### src/rtl/gpio_bank_if.sv
// Word-addressed register bus between a bus master and a GPIO bank.
interface gpio_bank_if #(
  parameter int ADDR_W = 3,
  parameter int DATA_W = 32
);
  logic [ADDR_W-1:0] addr;
  logic              we;
  logic              re;
  logic [DATA_W-1:0] wd;
  logic [DATA_W-1:0] rd;
  logic              rd_valid;

  modport master (
    output addr, we, re, wd,
    input  rd, rd_valid
  );

  modport slave (
    input  addr, we, re, wd,
    output rd, rd_valid
  );
endinterface : gpio_bank_if

### src/rtl/gpio_bank_ctrl.sv
// GPIO bank: N_IN synchronised input ports, N_OUT bus-writable output registers,
// sticky rising-edge capture with a maskable interrupt on input port 0, and a
// registered read-data path with a one-cycle valid strobe.
module gpio_bank_ctrl #(
  parameter int DATA_W = 32,
  parameter int N_IN   = 2,
  parameter int N_OUT  = 2,
  parameter int ADDR_W = 3
) (
  input  logic                    clk,
  input  logic                    rst,
  gpio_bank_if.slave              bus,
  input  logic [N_IN*DATA_W-1:0]  gpi,
  output logic [N_OUT*DATA_W-1:0] gpo,
  output logic                    irq,
  output logic                    addr_err
);

  // Register map: inputs, then outputs, then EDGE and IEN; everything above is unmapped.
  localparam int EDGE_ADDR = N_IN + N_OUT;
  localparam int IEN_ADDR  = N_IN + N_OUT + 1;
  localparam int N_MAPPED  = N_IN + N_OUT + 2;

  // The map has to fit in the address space, and the bank needs at least one port each way.
  if (N_MAPPED > (2 ** ADDR_W)) begin : g_addr_too_narrow
    $error("gpio_bank_ctrl: ADDR_W=%0d cannot hold %0d registers", ADDR_W, N_MAPPED);
  end
  if (N_IN < 1 || N_OUT < 1) begin : g_bad_port_count
    $error("gpio_bank_ctrl: N_IN and N_OUT must both be >= 1");
  end

  // ---------------------------------------------------------------------------
  // State
  // ---------------------------------------------------------------------------
  logic [DATA_W-1:0] s1_q   [N_IN];
  logic [DATA_W-1:0] s1_d   [N_IN];
  logic [DATA_W-1:0] s2_q   [N_IN];
  logic [DATA_W-1:0] s2_d   [N_IN];
  logic [DATA_W-1:0] s3_q;
  logic [DATA_W-1:0] s3_d;
  logic [1:0]        prime_q;
  logic [1:0]        prime_d;
  logic [DATA_W-1:0] gpo_q  [N_OUT];
  logic [DATA_W-1:0] gpo_d  [N_OUT];
  logic [DATA_W-1:0] edge_q;
  logic [DATA_W-1:0] edge_d;
  logic [DATA_W-1:0] ien_q;
  logic [DATA_W-1:0] ien_d;
  logic [DATA_W-1:0] rd_q;
  logic [DATA_W-1:0] rd_d;
  logic              rd_valid_q;
  logic              rd_valid_d;
  logic              addr_err_q;
  logic              addr_err_d;

  // ---------------------------------------------------------------------------
  // Decode
  // ---------------------------------------------------------------------------
  logic [31:0]       addr_idx;
  logic              mapped;
  logic              wr_edge;
  logic              wr_ien;
  logic              primed;
  logic [DATA_W-1:0] rise;
  logic [DATA_W-1:0] clr;
  logic [DATA_W-1:0] rd_sel;

  assign addr_idx = 32'(bus.addr);
  assign mapped   = (addr_idx < 32'(N_MAPPED));
  assign wr_edge  = bus.we && (addr_idx == 32'(EDGE_ADDR));
  assign wr_ien   = bus.we && (addr_idx == 32'(IEN_ADDR));
  assign primed   = (prime_q == 2'd3);

  // Synchroniser chain: two flops per port, plus a third on port 0 for edge detection.
  always_comb begin
    for (int k = 0; k < N_IN; k++) begin
      s1_d[k] = gpi[k*DATA_W +: DATA_W];
      s2_d[k] = s1_q[k];
    end
    s3_d = s2_q[0];
  end

  // Prime counter: suppresses edges until the synchroniser holds post-reset data.
  always_comb begin
    prime_d = primed ? prime_q : prime_q + 2'd1;
  end

  // Output registers take bus writes aimed at their own address.
  always_comb begin
    for (int j = 0; j < N_OUT; j++) begin
      gpo_d[j] = (bus.we && (addr_idx == 32'(N_IN + j))) ? bus.wd : gpo_q[j];
    end
  end

  // Sticky edge status (write-1-to-clear, a new rise beats a clear) and interrupt enable.
  always_comb begin
    rise   = s2_q[0] & ~s3_q & {DATA_W{primed}};
    clr    = wr_edge ? bus.wd : '0;
    edge_d = (edge_q & ~clr) | rise;
    ien_d  = wr_ien ? bus.wd : ien_q;
  end

  // Read mux: selects from pre-edge state, so a same-edge write is not yet visible.
  always_comb begin
    // NOTE: every comb output gets a default first so no path leaves it unassigned
    // and infers a latch; unmapped addresses fall through to this zero.
    rd_sel = '0;
    for (int k = 0; k < N_IN; k++) begin
      if (addr_idx == 32'(k)) rd_sel = s2_q[k];
    end
    for (int j = 0; j < N_OUT; j++) begin
      if (addr_idx == 32'(N_IN + j)) rd_sel = gpo_q[j];
    end
    if (addr_idx == 32'(EDGE_ADDR)) rd_sel = edge_q;
    if (addr_idx == 32'(IEN_ADDR))  rd_sel = ien_q;
  end

  // Read-data hold, valid strobe and unmapped-access error strobe.
  always_comb begin
    rd_d       = bus.re ? rd_sel : rd_q;
    rd_valid_d = bus.re;
    addr_err_d = (bus.we || bus.re) && !mapped;
  end

  // State register with synchronous reset; every flop, including the array
  // elements, returns to zero so reads after reset are deterministic.
  always_ff @(posedge clk) begin
    // NOTE: non-blocking assignments here so every flop samples pre-edge values,
    // which is what makes the synchroniser chain and read-before-write behave.
    if (rst) begin
      for (int k = 0; k < N_IN; k++) begin
        s1_q[k] <= '0;
        s2_q[k] <= '0;
      end
      for (int j = 0; j < N_OUT; j++) begin
        gpo_q[j] <= '0;
      end
      s3_q       <= '0;
      prime_q    <= '0;
      edge_q     <= '0;
      ien_q      <= '0;
      rd_q       <= '0;
      rd_valid_q <= 1'b0;
      addr_err_q <= 1'b0;
    end else begin
      for (int k = 0; k < N_IN; k++) begin
        s1_q[k] <= s1_d[k];
        s2_q[k] <= s2_d[k];
      end
      for (int j = 0; j < N_OUT; j++) begin
        gpo_q[j] <= gpo_d[j];
      end
      s3_q       <= s3_d;
      prime_q    <= prime_d;
      edge_q     <= edge_d;
      ien_q      <= ien_d;
      rd_q       <= rd_d;
      rd_valid_q <= rd_valid_d;
      addr_err_q <= addr_err_d;
    end
  end

  // ---------------------------------------------------------------------------
  // Outputs
  // ---------------------------------------------------------------------------
  for (genvar j = 0; j < N_OUT; j++) begin : g_gpo
    assign gpo[j*DATA_W +: DATA_W] = gpo_q[j];
  end

  assign irq          = |(edge_q & ien_q);
  assign addr_err     = addr_err_q;
  assign bus.rd       = rd_q;
  assign bus.rd_valid = rd_valid_q;

endmodule : gpio_bank_ctrl

### src/flat_wrapper.sv
// flat-port wrapper written by rule: the top's interface ports become plain ports
module gpio_bank_ctrl_flat 
#(
  parameter int DATA_W = 32,
  parameter int N_IN   = 2,
  parameter int N_OUT  = 2,
  parameter int ADDR_W = 3
)
  (clk, rst, gpi, gpo, irq, addr_err, bus_addr, bus_we, bus_re, bus_wd, bus_rd, bus_rd_valid);
  gpio_bank_if #(.ADDR_W(ADDR_W), .DATA_W(DATA_W)) bus_i ();
  input  logic clk;
  input  logic rst;
  input  logic [N_IN*DATA_W-1:0] gpi;
  output logic [N_OUT*DATA_W-1:0] gpo;
  output logic irq;
  output logic addr_err;
  input wire logic [$bits(bus_i.addr)-1:0] bus_addr;
  input wire logic [$bits(bus_i.we)-1:0] bus_we;
  input wire logic [$bits(bus_i.re)-1:0] bus_re;
  input wire logic [$bits(bus_i.wd)-1:0] bus_wd;
  output wire logic [$bits(bus_i.rd)-1:0] bus_rd;
  output wire logic [$bits(bus_i.rd_valid)-1:0] bus_rd_valid;
  assign bus_i.addr = bus_addr;
  assign bus_i.we = bus_we;
  assign bus_i.re = bus_re;
  assign bus_i.wd = bus_wd;
  assign bus_rd = bus_i.rd;
  assign bus_rd_valid = bus_i.rd_valid;
  gpio_bank_ctrl #(.DATA_W(DATA_W), .N_IN(N_IN), .N_OUT(N_OUT), .ADDR_W(ADDR_W)) u_core (.clk(clk), .rst(rst), .bus(bus_i), .gpi(gpi), .gpo(gpo), .irq(irq), .addr_err(addr_err));
endmodule
### config.mk
export PLATFORM = ihp-sg13g2
export DESIGN_NAME = gpio_bank_ctrl_flat
export DESIGN_NICKNAME = d
export VERILOG_FILES = /design/src/rtl/gpio_bank_if.sv /design/src/rtl/gpio_bank_ctrl.sv /design/src/flat_wrapper.sv
export SDC_FILE = /design/constraint.sdc
export NUM_CORES = 1
export LEC_CHECK = 0
export BUFFER_PORTS_ARGS = -buffer_cell sg13g2_buf_2
export CORE_UTILIZATION = 52
export CTS_BUF_LIST = sg13g2_buf_8
export DETAILED_ROUTE_END_ITERATION = 7
export GPL_ROUTABILITY_DRIVEN = 0
export PLACE_DENSITY = 0.79
export SKIP_CTS_REPAIR_TIMING = 1
export SLEW_MARGIN = 0
export SYNTH_ARGS = -nofsm -noshare
export SYNTH_HDL_FRONTEND = slang
export SYNTH_SLANG_ARGS = --single-unit
export TNS_END_PERCENT = 10
### constraint.sdc
create_clock -name clk -period 1 [get_ports clk]
set_clock_uncertainty 0.05 [all_clocks]
set_input_delay 0.2 -clock clk [delete_from_list [all_inputs] [get_ports clk]]
set_output_delay 0.2 -clock clk [all_outputs]
set_load 0.005 [all_outputs]
==> results of run 1 <==
cells in the mapped netlist (all sizes together), types with 2 or more instances:
library cell and n:
nand4 4, mux2 44, dfrbpq 324, o21ai 82, nor2 17, nand2b 56
a21oi 133, inv 6, mux4 4, nor3 2, nand2 242, or2 4
nor2b 180, a221oi 28, a21o 32, buf 99, a22oi 37, nand3 9
where the power goes:
part	internal (mW)	switching [mW]
Clock	4.20	3.21
Combinational	0.949	0.889
Sequential	18.0	0.151
cell type report:
cell class              instances  share of cell area
repair buffers                521               0.179
inverters                       6            0.000957
flip-flops and latches        324               0.466
clock inverters                 1            0.000319
multi-input cells             877               0.246
clock buffers                  57              0.0394
tie cells                     324              0.0689
per-layer routing:
layer   share of wire  GRT usage  vias up
Metal1              -          -     5957
Metal2           0.52      0.282     5212
Metal3           0.43      0.179      404
Metal4          0.049    0.00239        0
Metal5              0          0        -
cells by family after synthesis:
group,count (synthesis)
multiplexers,48
other,1
flip-flops,324
AND/OR/NAND/NOR,517
AO/OA/AOI/OAI,312
buffers and inverters,105
worst reg2reg max path, stage by stage (launching register included):
cell	delay, ns
dfrbpq_1	0.19
buf_1	0.09
mux2_1	0.13
a22oi_1	0.09
o21ai_1	0.15
nor2b_1	0.13
registers in the layout, indices dropped and copies added (netlist names):
register,count
u_core.addr_err,1
u_core.bus.rd,32
u_core.bus.rd_valid,1
u_core.edge_q,32
u_core.gpo_q,64
u_core.ien_q,32
u_core.prime_q,2
u_core.s1_q,64
u_core.s2_q,64
u_core.s3_q,32
per-stage QoR:
step / utilization / instances / power, mW / instance area (sq um) / hold slack [ns]
floorplan: - / 1630 / 19.1 / 27700 / 0.196
global placement: 0.656 / 1988 / 19.9 / 31700 / 0.197
detailed placement: 0.656 / 1988 / 20.0 / 31700 / 0.197
CTS: 0.684 / 2046 / 27.3 / 33100 / -0.0217
global route: 0.706 / 2110 / 28.1 / 34100 / 0.00683
finish: 0.706 / 2110 / 27.4 / 34100 / 0.0353
final timing paths:
path                           start                  to  cells after the start
setup / recovery   u_core.edge_q[19]                 irq                      5
hold reg to reg   u_core.s1_q[0][48]  u_core.s2_q[0][48]                      1
setup reg to reg   u_core.edge_q[25]   u_core.bus.rd[25]                      5
hold / removal               gpi[14]  u_core.s1_q[0][14]                      2
==> metrics.cfg, run 1 <==
[route]
ant_nets = 0
drt_iter0_drc = 723
wl_metal2_um = 30000
firstDrtPassIters = 4
metal4WireLength_um = 2870
via_per_inst = 5.48
wl_per_cell_um = 27.6
wl_metal3_um = 25300
wirelength_um = 58200
dr_total_vias = 11573
drc_errors = 0

[global_route]
grt_antenna_before_repair = 0
grt_overflow = 0
track_usage = 0.113
grt_max_degree = 9
grt_pass1_wl_um = 85300
grt_pass1_vias = 11519

[logic_synthesis]
yosysTopAreaCellShare = 0.627
yosysTopAreaCell = dfrbpq_1
netlist_instances = 1307
synth_compound_area_frac = 0.125
synthSimpleGateAreaFrac = 0.169
synthXorXnorAreaFrac = 0
syn_area_sq_mm = 0.0253
synth_cell_type_count = 30
ys.flop_type = dfrbpq_1
yosysWarnings = 1
syn_avg_cell_area_sq_um = 19.4
synth_seq_cells = 324
ys_seq_area_frac = 0.627
synth_comb_area_leader = simple AND/OR/NAND/NOR gates
synthTopCellsByArea = dfrbpq_1 (63%), nand2_1 (6.9%), nor2b_1 (6.4%)
synthMuxAreaShare = 0.0376

[cells_and_area]
multi_input_area_sq_mm = 0.00839
final_cell_mix = tiehi (324), dfrbpq_1 (320), buf_2 (251)
seq_area_sq_mm = 0.0159
nNetsFinal = 2207
drive_above_1_share = 0.194
antennaDiodeCount = 0
area_growth_pct = 34.7
layout_commonest_cell = tiehi
fillerInstances = 2154

[timing]
relSlewSlack = 0.901
tightest_slew_ns = 0.249
fmax_mhz = 694
drv_fanout = 0
tns_ns = -0.441
rsz0062_at_grt = yes
setup_viol = 1
layout_setup_ws_ns = -0.441
period_share = 1.44
hold_viol = 0
period_minus_slack_ns = 1.44
maxSlewViolCount = 0

[power]
p_per_area_mw_per_mm2 = 804
leakage_nw = 1130
vdd_ir_drop_max_mv = 12.0

[clocking]
cts_buffer_depth = 3
cts_tree = done
htreeDepth = 3
numClockSinks = 324
clkLatencyLatePin_ns = 0.29
cts_made_buffers = 50
path_clk_slew_ns = 0.03
cts-root-buf = buf_8

[place]
io_buffers = 201
dp_slack_ns = -0.326
dp_hpwl_um = 45600

[floorplanning]
die_w_um = 256
die_y_um = 256
initial_core_util = 0.524
die_area_sq_mm = 0.0654
num_rows = 58
ioPinCount = 202
tap-cell-count = 0
coreArea_sq_mm = 0.0483

[min_path]
hp-class = primary input to flip-flop

[worst_setup_path]
worst_ep_arrival_time_ns = 1.19
cp_num_buf_inv = 2
crit_type = flip-flop to output pin
cp.required_ns = 0.75
path_delay_family = simple AND/OR/NAND/NOR gates
r2r_slack_ns = 0.06
max_stage_delay_ns = 0.24
worst_path_most_repeated_cell = buf_2
start_kind = flip-flop
path_max_fanout = 2
endpoint_kind = output pin
slowest_stage = or4_1
path_cells = a22oi_1 > nand4_1 > buf_2 > or4_1 > buf_2

[job]
drv_cap = 0

[outcome]
violations = setup timing
status = finished, violations left

(Power assumes the default switching activity.)
==> run 2: changes to the inputs <==
--- a/config.mk
+++ b/config.mk
@@ -6,11 +6,11 @@
 export NUM_CORES = 1
 export LEC_CHECK = 0
 export BUFFER_PORTS_ARGS = -buffer_cell sg13g2_buf_2
-export CORE_UTILIZATION = 52
+export CORE_UTILIZATION = 58
 export CTS_BUF_LIST = sg13g2_buf_8
 export DETAILED_ROUTE_END_ITERATION = 7
 export GPL_ROUTABILITY_DRIVEN = 0
-export PLACE_DENSITY = 0.79
+export PLACE_DENSITY = 0.83
 export SKIP_CTS_REPAIR_TIMING = 1
 export SLEW_MARGIN = 0
 export SYNTH_ARGS = -nofsm -noshare
==> constraint.sdc (replaced) <==
create_clock -name clk -period 1.56 [get_ports clk]
set_clock_uncertainty 0.05 [all_clocks]
set_input_delay 0.312 -clock clk [delete_from_list [all_inputs] [get_ports clk]]
set_output_delay 0.312 -clock clk [all_outputs]
set_load 0.005 [all_outputs]
==> run 2 against run 1 <==
The run still ends with setup timing unresolved. Highest routed layer is now Metal5. Non-clock buffer count down 158. Total power fell by 37%. Via count fell by 4.5%. Sequential power shrank 36%. Flip-flop and latch count is the same. First-iteration DRC count is 3.9% lower. Critical path type unchanged. Global-route usage rose by 0.83 points. Critical endpoint unchanged. Largest power group unchanged.
==> metrics.cfg, run 2 (synthesis results as in run 1) <==
[power]
power_mw = 17.3
vdd_ir_drop_max_mv = 8.30
p_int_mw = 14.6
combinationalPowerShare = 0.052
leakage_nw = 882
p_per_area_mw_per_mm2 = 555
p_seq_frac = 0.673
switching_share = 0.155
p_switching_mw = 2.69
p_clk_frac = 0.275

[floorplanning]
die_area_sq_mm = 0.0595
coreArea_sq_mm = 0.0425
die_y_um = 244
initial_core_util = 0.595
die_w_um = 244
ioPinCount = 202
num_rows = 54
tap-cell-count = 0

[timing]
period_share = 1.03
rsz0062_at_grt = yes
drv_fanout = 0
tightest_slew_ns = 0.379
setup_viol = 1
hold_viol = 0
relSlewSlack = 0.849
maxSlewViolCount = 0
fmax_mhz = 623
period_minus_slack_ns = 1.60
layout_setup_ws_ns = -0.0445

[global_route]
grt_max_degree = 9
grt_pass1_wl_um = 82600
track_usage = 0.122
grt_overflow = 0
grt_pass1_vias = 11054
grt_antenna_before_repair = 0

[worst_setup_path]
reg2reg_depth = 3
endpoint_kind = output pin
start_kind = flip-flop
cp.required_ns = 1.20
slowest_stage = or4_1
max_stage_delay_ns = 0.26
crit_type = flip-flop to output pin
r2r_slack_ns = 0.44
crit_path_end = irq
worst_ep_arrival_time_ns = 1.24
crit_start = u_core.ien_q[16]
r2r_end = u_core.edge_q[13]
r2r_start = u_core.prime_q[0]
path_cells = a22oi_1 > nand4_1 > or4_1 > buf_2
path_max_fanout = 3

[route]
drt_iter0_drc = 695
ant_nets = 0
firstDrtPassIters = 4
wirelength_um = 55900
dr_total_vias = 11054
via_per_inst = 5.66
drc_errors = 0
wl_per_cell_um = 28.6

[cells_and_area]
fin_util = 0.734
antennaDiodeCount = 0
seq_area_sq_mm = 0.0159
multi_input_area_sq_mm = 0.00838
drive_above_1_share = 0.156
final_cell_mix = tiehi (324), dfrbpq_1 (320), nand2_1 (242)
layout_commonest_cell = tiehi
reg_top3 = u_core.gpo_q: 64 flops, u_core.s1_q: 64 flops, u_core.s2_q: 64 flops
fillerInstances = 1895
nNetsFinal = 2049
area_growth_pct = 23.2

[clocking]
cts_made_buffers = 50
path_clk_slew_ns = 0.03
cts_tree = done
cts_buffer_depth = 3
numClockSinks = 324
clkLatencyLatePin_ns = 0.29
cts-root-buf = buf_8
htreeDepth = 3

[min_path]
hp-class = primary input to flip-flop

[place]
io_buffers = 201
dp_hpwl_um = 44400

[outcome]
violations = setup timing
status = finished, violations left

[job]
drv_cap = 0

==> run 2: through the flow <==
step	setup slack, ns	cell area, sq um	instances	hold WS (ns)	setup TNS, ns
after CTS	-0.0858	31200	1949	0.0948	-0.0858
after detailed placement	0.0103	29800	1891	0.198	0
after global routing	-0.149	31200	1952	0.0743	-0.149
after global placement	0.113	29800	1891	0.198	0
final	-0.0445	31200	1952	0.115	-0.0445
after floorplan	0.411	27700	1630	0.196	0
==> run 2: power by group through the flow <==
stage               Clock [mW]  Sequential, mW  Combinational [mW]
floorplan                    0            11.7               0.538
global placement             0            11.8               0.854
detailed placement           0            11.8               0.874
CTS                       4.76            11.7               0.879
global route              5.04            11.7               0.991
finish                    4.76            11.7               0.903
==> run 2: final cells by class <==
| cell class | count | share of cell area |
|---|---|---|
| Clock buffer | 57 | 0.0431 |
| Inverter | 6 | 0.00105 |
| Tie cell | 324 | 0.0754 |
| Timing Repair Buffer | 363 | 0.102 |
| Sequential cell | 324 | 0.509 |
| Clock inverter | 1 | 0.000349 |
| Multi-Input combinational cell | 877 | 0.269 |
==> run 2: worst max-delay path, delay by kind of cell (launching register included) <==
kind	cells	cell delay [ns]
AND/OR/NAND/NOR	2	0.45
AO/OA/AOI/OAI	1	0.21
buffers and inverters	1	0.10
flip-flops	1	0.19
==> run 2: how the worst min path moves through the flow <==
stage,start,to,slack [ns],depth (start not counted)
6_report,gpi[31],u_core.s1_q[0][31],0.12,2
5_1_grt,gpi[9],u_core.s1_q[0][9],0.07,2
4_1_cts,gpi[10],u_core.s1_q[0][10],0.09,2
3_5_place_dp,u_core.s1_q[0][46],u_core.s2_q[0][46],0.20,1
3_3_place_gp,u_core.s1_q[0][20],u_core.s2_q[0][20],0.20,1
2_1_floorplan,u_core.s1_q[0][0],u_core.s2_q[0][0],0.20,1
==> run 2: layer usage <==
layer / GRT usage / up-vias / wire [um]
Metal5: 0 / - / 94
Metal2: 0.301 / 4903 / 28400
Metal1: - / 5645 / -
Metal3: 0.189 / 494 / 23800
Metal4: 0.00790 / 12 / 3530
==> run 3: changes to the inputs <==
--- a/config.mk
+++ b/config.mk
@@ -11,6 +11,7 @@
 export DETAILED_ROUTE_END_ITERATION = 7
 export GPL_ROUTABILITY_DRIVEN = 0
 export PLACE_DENSITY = 0.83
+export SETUP_SLACK_MARGIN = 0.05
 export SKIP_CTS_REPAIR_TIMING = 1
 export SLEW_MARGIN = 0
 export SYNTH_ARGS = -nofsm -noshare
==> constraint.sdc (replaced) <==
create_clock -name clk -period 1.59 [get_ports clk]
set_clock_uncertainty 0.05 [all_clocks]
set_input_delay 0.318 -clock clk [delete_from_list [all_inputs] [get_ports clk]]
set_output_delay 0.318 -clock clk [all_outputs]
set_load 0.005 [all_outputs]
==> run 3 against run 2 <==
The flow now finishes without violations. Global-route usage about the same. Die area is the same. Worst hold slack improved by 0.011 ns. Clock-buffer cell count unchanged. Core utilization down 0.27 points. Total power down 2.1%. Largest cell class unchanged.
==> metrics.cfg, run 3 (synthesis results as in run 1) <==
[cells_and_area]
final_cell_mix = tiehi (324), dfrbpq_1 (322), nand2_1 (242)
multi_input_area_sq_mm = 0.00838
area_growth_pct = 22.8
nNetsFinal = 2044
reg_top3 = u_core.gpo_q: 64 flops, u_core.s1_q: 64 flops, u_core.s2_q: 64 flops
seq_area_sq_mm = 0.0159
layout_commonest_cell = tiehi
drive_above_1_share = 0.151
antennaDiodeCount = 0
fillerInstances = 1891
instances_no_fill = 1947

[timing]
hold_viol = 0
tightest_slew_ns = 0.349
fmax_mhz = 640
period_minus_slack_ns = 1.56
hold_ws_ns = 0.126
maxSlewViolCount = 0
rsz0062_at_grt = yes
setup_viol = 0
relSlewSlack = 0.861
drv_fanout = 0
period_share = 0.983

[clocking]
cts_buffer_depth = 3
cts_made_buffers = 50
cts-root-buf = buf_8
numClockSinks = 324
clkLatencyLatePin_ns = 0.29
cts_tree = done
htreeDepth = 3
path_clk_slew_ns = 0.03

[min_path]
min_from = gpi[37]
hp-class = primary input to flip-flop

[worst_setup_path]
endpoint_kind = output pin
path_max_fanout = 3
crit_type = flip-flop to output pin
crit_start = u_core.edge_q[19]
r2r_start = u_core.prime_q[0]
path_cells = a22oi_1 > nand4_1 > or4_1 > buf_2
slowest_stage = or4_1
worst_ep_arrival_time_ns = 1.20
max_stage_delay_ns = 0.25
start_kind = flip-flop
cp.required_ns = 1.22

[global_route]
grtUsagemetal4 = 0.00270
gr-usage-metal3 = 0.192
grt.busiest_layer = Metal2
grt_overflow = 0
grt_pass1_wl_um = 82900
grt_antenna_before_repair = 0
metal2_usage = 0.302
track_usage = 0.122
grt_pass1_vias = 11125
grt_max_degree = 9

[place]
dp_hpwl_um = 44500
io_buffers = 201
place_inst = 1888

[route]
drc_errors = 0
via_per_inst = 5.58
wl_per_cell_um = 28.5
wirelength_um = 55500
drt_iter0_drc = 687
ant_nets = 0
firstDrtPassIters = 5
dr_total_vias = 10863

[floorplanning]
die_w_um = 244
die_area_sq_mm = 0.0595
initial_core_util = 0.595
die_y_um = 244
coreArea_sq_mm = 0.0425
ioPinCount = 202
tap-cell-count = 0
num_rows = 54

[outcome]
status = finished, final reports clean

[power]
vdd_ir_drop_max_mv = 9.99
leakage_nw = 892
p_per_area_mw_per_mm2 = 545

[job]
drv_cap = 0

run 3: final cells by class:
class,count,share of cell area
multi-input combinational,877,0.270
sequential,324,0.511
clock inverter,1,0.000350
clock buffer,57,0.0433
timing repair buffer,358,0.0992
tie,324,0.0756
inverter,6,0.00105
run 3: power breakdown:
group          switching [mW]  total (mW)  internal (mW)
combinational           0.508       0.879          0.371
clock                    2.00        4.64           2.64
sequential              0.103        11.4           11.3
total                    2.61        17.0           14.3
run 3: critical path, delay by kind of cell (launching register included):
kind | cells | cell delay, ns
AOI/OAI and AO/OA | 1 | 0.14
DFF | 1 | 0.19
and+or+nand+nor | 2 | 0.48
buffers and inverters | 1 | 0.10
run 3: path summary, 6_finish.rpt:
path | endpoint | slack, ns | cells past startpoint
max | irq | 0.03 | 4
min | u_core.s1_q[0][37] | 0.13 | 2
max reg2reg | u_core.edge_q[31] | 0.59 | 4
min reg2reg | u_core.s2_q[0][6] | 0.21 | 1
run 3: layer usage:
metal | up-vias | routed length [um]
Metal5 | - | 81
Metal4 | 9 | 2680
Metal3 | 396 | 24300
Metal2 | 4836 | 28400
Metal1 | 5622 | -
run 3: through the flow:
stage / setup WS (ns) / util / power, mW / TNS (ns) / cell area (sq um)
final: 0.0266 / 0.731 / 17.0 / 0 / 31100
after global routing: -0.0788 / 0.731 / 17.3 / -0.0788 / 31100
after CTS: -0.0123 / 0.731 / 16.9 / -0.0123 / 31100
after detailed placement: -0.0696 / 0.699 / 12.4 / -0.581 / 29700
after global placement: 0.0377 / 0.699 / 12.4 / 0 / 29700
after floorplan: 0.435 / - / 12.0 / 0 / 27700
